`config.mk`:
```
export PLATFORM = ihp-sg13g2
export DESIGN_NAME = key_expand_ctrl
export DESIGN_NICKNAME = d
export VERILOG_FILES = /design/src/rtl/key_expand_ctrl.sv
export SDC_FILE = /design/constraint.sdc
export NUM_CORES = 2
export LEC_CHECK = 0
export ABC_CLOCK_PERIOD_IN_PS = 1200
export BUFFER_PORTS_ARGS = -buffer_cell sg13g2_buf_2
export CORE_AREA = 30 30 430 832
export DETAILED_ROUTE_END_ITERATION = 6
export DIE_AREA = 0 0 460 862
export PLACE_DENSITY = 0.64
export SLEW_MARGIN = 20
export SYNTH_ARGS = -nofsm -noshare
export SYNTH_HDL_FRONTEND = slang
export SYNTH_SLANG_ARGS = --single-unit
```
`constraint.sdc`:
```
create_clock -name clk -period 1.2 [get_ports clk]
set_input_delay 0.18 -clock clk [delete_from_list [all_inputs] [get_ports clk]]
set_output_delay 0.18 -clock clk [all_outputs]
set_load 0.01 [all_outputs]
```
`src/rtl/key_expand_ctrl.sv`:
```
// AES-128 key expansion sequencer: drives an external G/key-schedule
// transform round by round and serves the 11 round keys on a read port.
//
// Ports:
//   clk, rst_n    clock, synchronous active-low reset
//   start,key_in  expansion request and cipher key (accepted in IDLE)
//   busy,done     expansion in progress / one-cycle completion pulse
//   keys_valid    buffer holds the full key set of the last accepted key
//   xf_roundkey   transform roundkey input
//   xf_rc         transform RC input
//   xf_subkey     transform output, valid XFORM_LAT cycles after inputs
//   rk_idx        round-key read index
//   rk_out        registered round key
//   rk_err        registered with rk_out: index out of range
//
// Optional: define KEYEXP_REUSE_EN to skip expansion when the same key
// is requested again while the buffer already holds its key set.
module key_expand_ctrl #(
  parameter int XFORM_LAT  = 2,
  parameter int NUM_ROUNDS = 10,
  parameter int KEY_W      = 128
) (
  input  logic             clk,
  input  logic             rst_n,
  input  logic             start,
  input  logic [KEY_W-1:0] key_in,
  output logic             busy,
  output logic             done,
  output logic             keys_valid,
  output logic [KEY_W-1:0] xf_roundkey,
  output logic [7:0]       xf_rc,
  input  logic [KEY_W-1:0] xf_subkey,
  input  logic [3:0]       rk_idx,
  output logic [KEY_W-1:0] rk_out,
  output logic             rk_err
);

  localparam int CNT_W =
    (XFORM_LAT > 1) ? $clog2(XFORM_LAT) : 1;
  localparam int RND_W = $clog2(NUM_ROUNDS + 1);

  localparam logic [CNT_W-1:0] LAT_M1 =
    CNT_W'(XFORM_LAT - 1);
  localparam logic [RND_W-1:0] LAST_RND =
    RND_W'(NUM_ROUNDS);
  localparam logic [3:0] LAST_IDX =
    4'(NUM_ROUNDS);

  typedef enum logic [1:0] {
    S_IDLE,
    S_WAIT,
    S_CAPT,
    S_DONE
  } state_t;

  state_t           state;
  logic [RND_W-1:0] round;
  logic [CNT_W-1:0] cnt;

  logic [KEY_W-1:0] key_buf [0:NUM_ROUNDS];

  logic reuse_hit;
  logic idx_bad;
  logic last_rnd;
  logic load_key;
  logic capt_key;

  // GF(2^8) doubling: next RCON value.
  function automatic logic [7:0] rc_next(
    input logic [7:0] rc
  );
    return {rc[6:0], 1'b0} ^
           (rc[7] ? 8'h1B : 8'h00);
  endfunction

`ifdef KEYEXP_REUSE_EN
  assign reuse_hit = keys_valid &&
                     (key_in == key_buf[0]);
`else
  assign reuse_hit = 1'b0;
`endif

  assign last_rnd = (round == LAST_RND);
  assign idx_bad  = (rk_idx > LAST_IDX);

  assign load_key = (state == S_IDLE) && start &&
                    !reuse_hit;
  assign capt_key = (state == S_CAPT);

  always_ff @(posedge clk) begin
    if (!rst_n) begin
      state       <= S_IDLE;
      round       <= '0;
      cnt         <= '0;
      busy        <= 1'b0;
      done        <= 1'b0;
      keys_valid  <= 1'b0;
      xf_roundkey <= '0;
      xf_rc       <= '0;
    end else begin
      done <= 1'b0;
      unique case (state)
        S_IDLE: begin
          if (start) begin
            if (reuse_hit) begin
              state <= S_DONE;
            end else begin
              xf_roundkey <= key_in;
              xf_rc       <= 8'h01;
              round       <= RND_W'(1);
              cnt         <= '0;
              keys_valid  <= 1'b0;
              busy        <= 1'b1;
              state       <= S_WAIT;
            end
          end
        end
        S_WAIT: begin
          cnt <= cnt + 1'b1;
          if (cnt == LAT_M1) state <= S_CAPT;
        end
        S_CAPT: begin
          xf_roundkey <= xf_subkey;
          if (last_rnd) begin
            // RCON is not advanced past the last
            // round; the RC bus idles at zero.
            xf_rc <= 8'h00;
            state <= S_DONE;
          end else begin
            xf_rc <= rc_next(xf_rc);
            round <= round + 1'b1;
            cnt   <= '0;
            state <= S_WAIT;
          end
        end
        S_DONE: begin
          done       <= 1'b1;
          busy       <= 1'b0;
          keys_valid <= 1'b1;
          xf_rc      <= 8'h00;
          state      <= S_IDLE;
        end
        default: state <= S_IDLE;
      endcase
    end
  end

  // Key storage is never cleared; keys_valid
  // qualifies its contents.
  always_ff @(posedge clk) begin
    if (rst_n && load_key) key_buf[0] <= key_in;
    if (rst_n && capt_key) key_buf[round] <= xf_subkey;
  end

  // Read-before-write: a read of the slot being
  // captured this cycle returns its old value.
  always_ff @(posedge clk) begin
    if (!rst_n) begin
      rk_out <= '0;
      rk_err <= 1'b0;
    end else begin
      rk_err <= idx_bad;
      rk_out <= idx_bad ? '0 : key_buf[rk_idx];
    end
  end

endmodule

```
==> impl_metrics.py <==
metrics = {
    "outcome": {
        "outcome": "finished, violations left",
        "violations": "setup timing",
    },
    "hold_path": {
        "worstHoldStart": "key_in[126]",
        "hold-path-endpoint": "key_buf[1][126]",
        "worstHoldPathType": "in2reg",
        "hold_depth": 3,
    },
    "finish": {
        "final_cell_mix": "1,683 x tiehi, 1,679 x dfrbpq_1, 1,203 x nor2_1",
        "fill_cells": 14517,
        "nets": 11354,
        "layout_commonest_cell": "tiehi",
        "drive_above_1_share_pct": 23.5,
        "syn_to_final_growth_pct": 40.4,
    },
    "global_route": {
        "grt_usage_pct": 10.3,
        "grt_pass1_vias": 64134,
        "grt_pass1_wl_mm": 478,
        "antenna_found_initial": 1,
        "overflow": 0,
        "grt_max_degree": 9,
    },
    "worst_setup_path": {
        "end_kind": "flop",
        "crit_family": "buffers and inverters",
        "arrival_ns": 1.75,
        "start_kind": "flop",
        "crit_buf_inv": 7,
        "crit_top_cell": "buf_8",
        "r2r-end": "key_buf[5][20]",
        "r2r_slack_ns": -0.27,
        "rr_worst_depth": 11,
        "slowest_stage": "nor4_2",
        "r2r-start": "state[0]",
        "path_class": "reg2reg",
        "critPathMaxStageDelay_ns": 0.22,
        "cp_cell_sequence": "buf_2 > nand2b_2 > buf_8 > nor4_2 > buf_2 > buf_8 > buf_1 > buf_8 > buf_16 > nor2_1 > a21oi_2",
        "worst-path-max-fanout": 8,
        "required_ns": 1.48,
    },
    "detailed_routing": {
        "wl_metal2_mm": 176,
        "ant_nets": 0,
        "metal4_length_mm": 6.59,
        "detail_route.iter0.violations": 2602,
        "drt_pass1_iterations": 5,
        "vias": 61915,
        "highest_layer": "Metal5",
        "wl_mm": 335,
        "viasPerCell": 5.58,
        "wl_per_cell_um": 30.2,
        "drcViolationCount": 0,
        "wl_metal3_mm": 153,
    },
    "placement": {
        "dp_hpwl_mm": 254,
        "gp_congestion": 0.538,
        "portBuffers": 530,
    },
    "sta": {
        "finalSetupViolations": 1501,
        "period_minus_slack_ns": 1.47,
        "tns_ns": -207.55,
        "fin_crit_sh_pct": 123,
        "clock.fmax_mhz": 680,
        "drv_fanout": 0,
        "worst_pin_slew_ns": 0.319,
        "relSlewSlack_pct": 87.3,
        "layout_setup_ws_ns": -0.271,
        "report.final.hold_viol_count": 0,
        "drv_slew": 0,
        "rsz0062_at_grt": "yes",
        "fin_skew_ns": 0.0126,
    },
    "clock_tree": {
        "clockBufferDepth": 4,
        "cts_tree": "done",
        "cts_sinks": 1683,
        "cts_made_buffers": 252,
        "path_clk_slew_ns": 0.03,
        "clockRootBuffer": "buf_16",
        "htreeDepth": 5,
        "clk_latency_ns": 0.41,
    },
    "yosys": {
        "seq_area_frac_synth_pct": 56.3,
        "synth_top_cell_by_area": "dfrbpq_1",
        "synth_xor_area_share_pct": 0.0397,
        "muxShareOfSynthArea_pct": 11.5,
        "synth-seq-cells": 1683,
        "syn_inst": 7382,
        "syn_avg_cell_area_um2": 19.8,
        "synth_top_area_share_pct": 56.3,
        "synth_top_flop_cell": "dfrbpq_1",
        "synth_comb_area_leader": "compound AO/OA/AOI/OAI gates",
        "syn_area_um2": 146000,
        "synth_compound_area_share_pct": 14.3,
        "yosysWarnings": 1,
        "synthDistinctLibCells": 34,
        "synthTopCellsByArea": "dfrbpq_1 56%, a21oi_1 7.8%, nor2_1 7.6%",
        "synthSimpleGateAreaFrac_pct": 9.72,
    },
    "floorplan": {
        "dieWidth_um": 460,
        "tapCellCount": 0,
        "io_pins": 531,
        "num_rows": 212,
        "start_util_pct": 45.8,
        "die_area_um2": 397000,
        "die_y_um": 862,
        "core_um2": 320000,
    },
    "pwr": {
        "p_per_area_nw_per_um2": 674,
        "power.leakage_nw": 9210,
        "p_total_mw": 139,
        "peakVddDrop_uv": 14800,
    },
    "flow_run": {
        "maxCapViolCount": 0,
    },
}
kinds of logic after synthesis:
group | after synthesis
AO/OA/AOI/OAI | 2190
other | 1
buffers and inverters | 884
AND/OR/NAND/NOR | 1893
multiplexers | 727
XOR/XNOR | 4
flip-flops | 1683
area by class of cell:
type                            count  area, um2  share of cell area, %
Multi-Input combinational cell   4814      55200                   26.8
Clock buffer                      266      12100                   5.87
Tie cell                         1683      12200                   5.94
Timing Repair Buffer             2522      43000                   20.9
Inverter                          135        738                  0.359
Antenna cell                        1       5.44                0.00265
Sequential cell                  1683      82500                   40.1
worst max path at each step:
stage | depth (start not counted) | to | slack, ns | start
6_report | 11 | key_buf[5][20] | -0.27 | state[0]
5_1_grt | 12 | key_buf[10][7] | -0.42 | state[1]
4_1_cts | 10 | key_buf[2][76] | -0.20 | state[1]
3_5_place_dp | 9 | rk_out[25] | -0.61 | rk_idx[0]
3_3_place_gp | 9 | rk_out[25] | -0.61 | rk_idx[0]
2_1_floorplan | 5 | rk_out[102] | 0.04 | rk_idx[2]
cells in the mapped netlist (all sizes together) (2+ instances only):
| cell type | count |
|---|---|
| or2 | 3 |
| xor2 | 3 |
| dfrbpq | 1683 |
| nand2b | 136 |
| nand2 | 136 |
| nor4 | 8 |
| nor2 | 1532 |
| nor2b | 62 |
| buf | 749 |
| a21oi | 1260 |
| mux2 | 541 |
| a22oi | 208 |
| and2 | 2 |
| mux4 | 186 |
| nor3 | 6 |
| or4 | 2 |
| a21o | 186 |
| nand3b | 2 |
| o21ai | 535 |
| inv | 135 |
per-stage QoR:
step	hold WS [ns]	std cells	instance area [um2]	utilization, %	worst slack [ns]
6_report	0.0710	11104	206000	64.2	-0.271
5_1_grt	0.00893	11103	206000	64.2	-0.415
4_1_cts	0.00110	10951	194000	60.5	-0.204
3_5_place_dp	0.276	10420	175000	54.6	-0.613
3_3_place_gp	0.270	10417	175000	54.6	-0.611
2_1_floorplan	0.263	9064	159000	-	0.0403
worst reg2reg max path: stages (launching register included):
cell      delay [ns]
dfrbpq_1        0.17
buf_2           0.08
nand2b_2        0.13
buf_8           0.11
nor4_2          0.23
buf_2           0.18
buf_8           0.10
buf_1           0.10
buf_8           0.10
buf_16          0.07
nor2_1          0.04
a21oi_2         0.06
state kept, by name (all words and copies together) (netlist names), 2 cells and up:
name and cells:
rk_out 128, xf_rc 8, key_buf 1408, xf_roundkey 128, state 2, round 4
layer usage:
| metal | up-vias | track usage (%) |
|---|---|---|
| Metal1 | 32861 | - |
| Metal5 | - | 0 |
| Metal3 | 857 | 17.6 |
| Metal4 | 6 | 0.225 |
| Metal2 | 28191 | 23.9 |
what timing repair did:
item	in CTS	in global routing
endpoints found under the hold margin	407	1
pin swaps	16	63
hold buffers	233	1
setup buffers	33	164
endpoints found under the setup margin	1556	1560
resized for setup	331	1190
report_power, final:
| part | switching (mW) | internal, mW |
|---|---|---|
| Sequential | 0.852 | 78.9 |
| Combinational | 4.57 | 4.92 |
| Clock | 17.2 | 32.2 |
| Total | 22.6 | 116 |
Power figures use the tool's default switching activity.
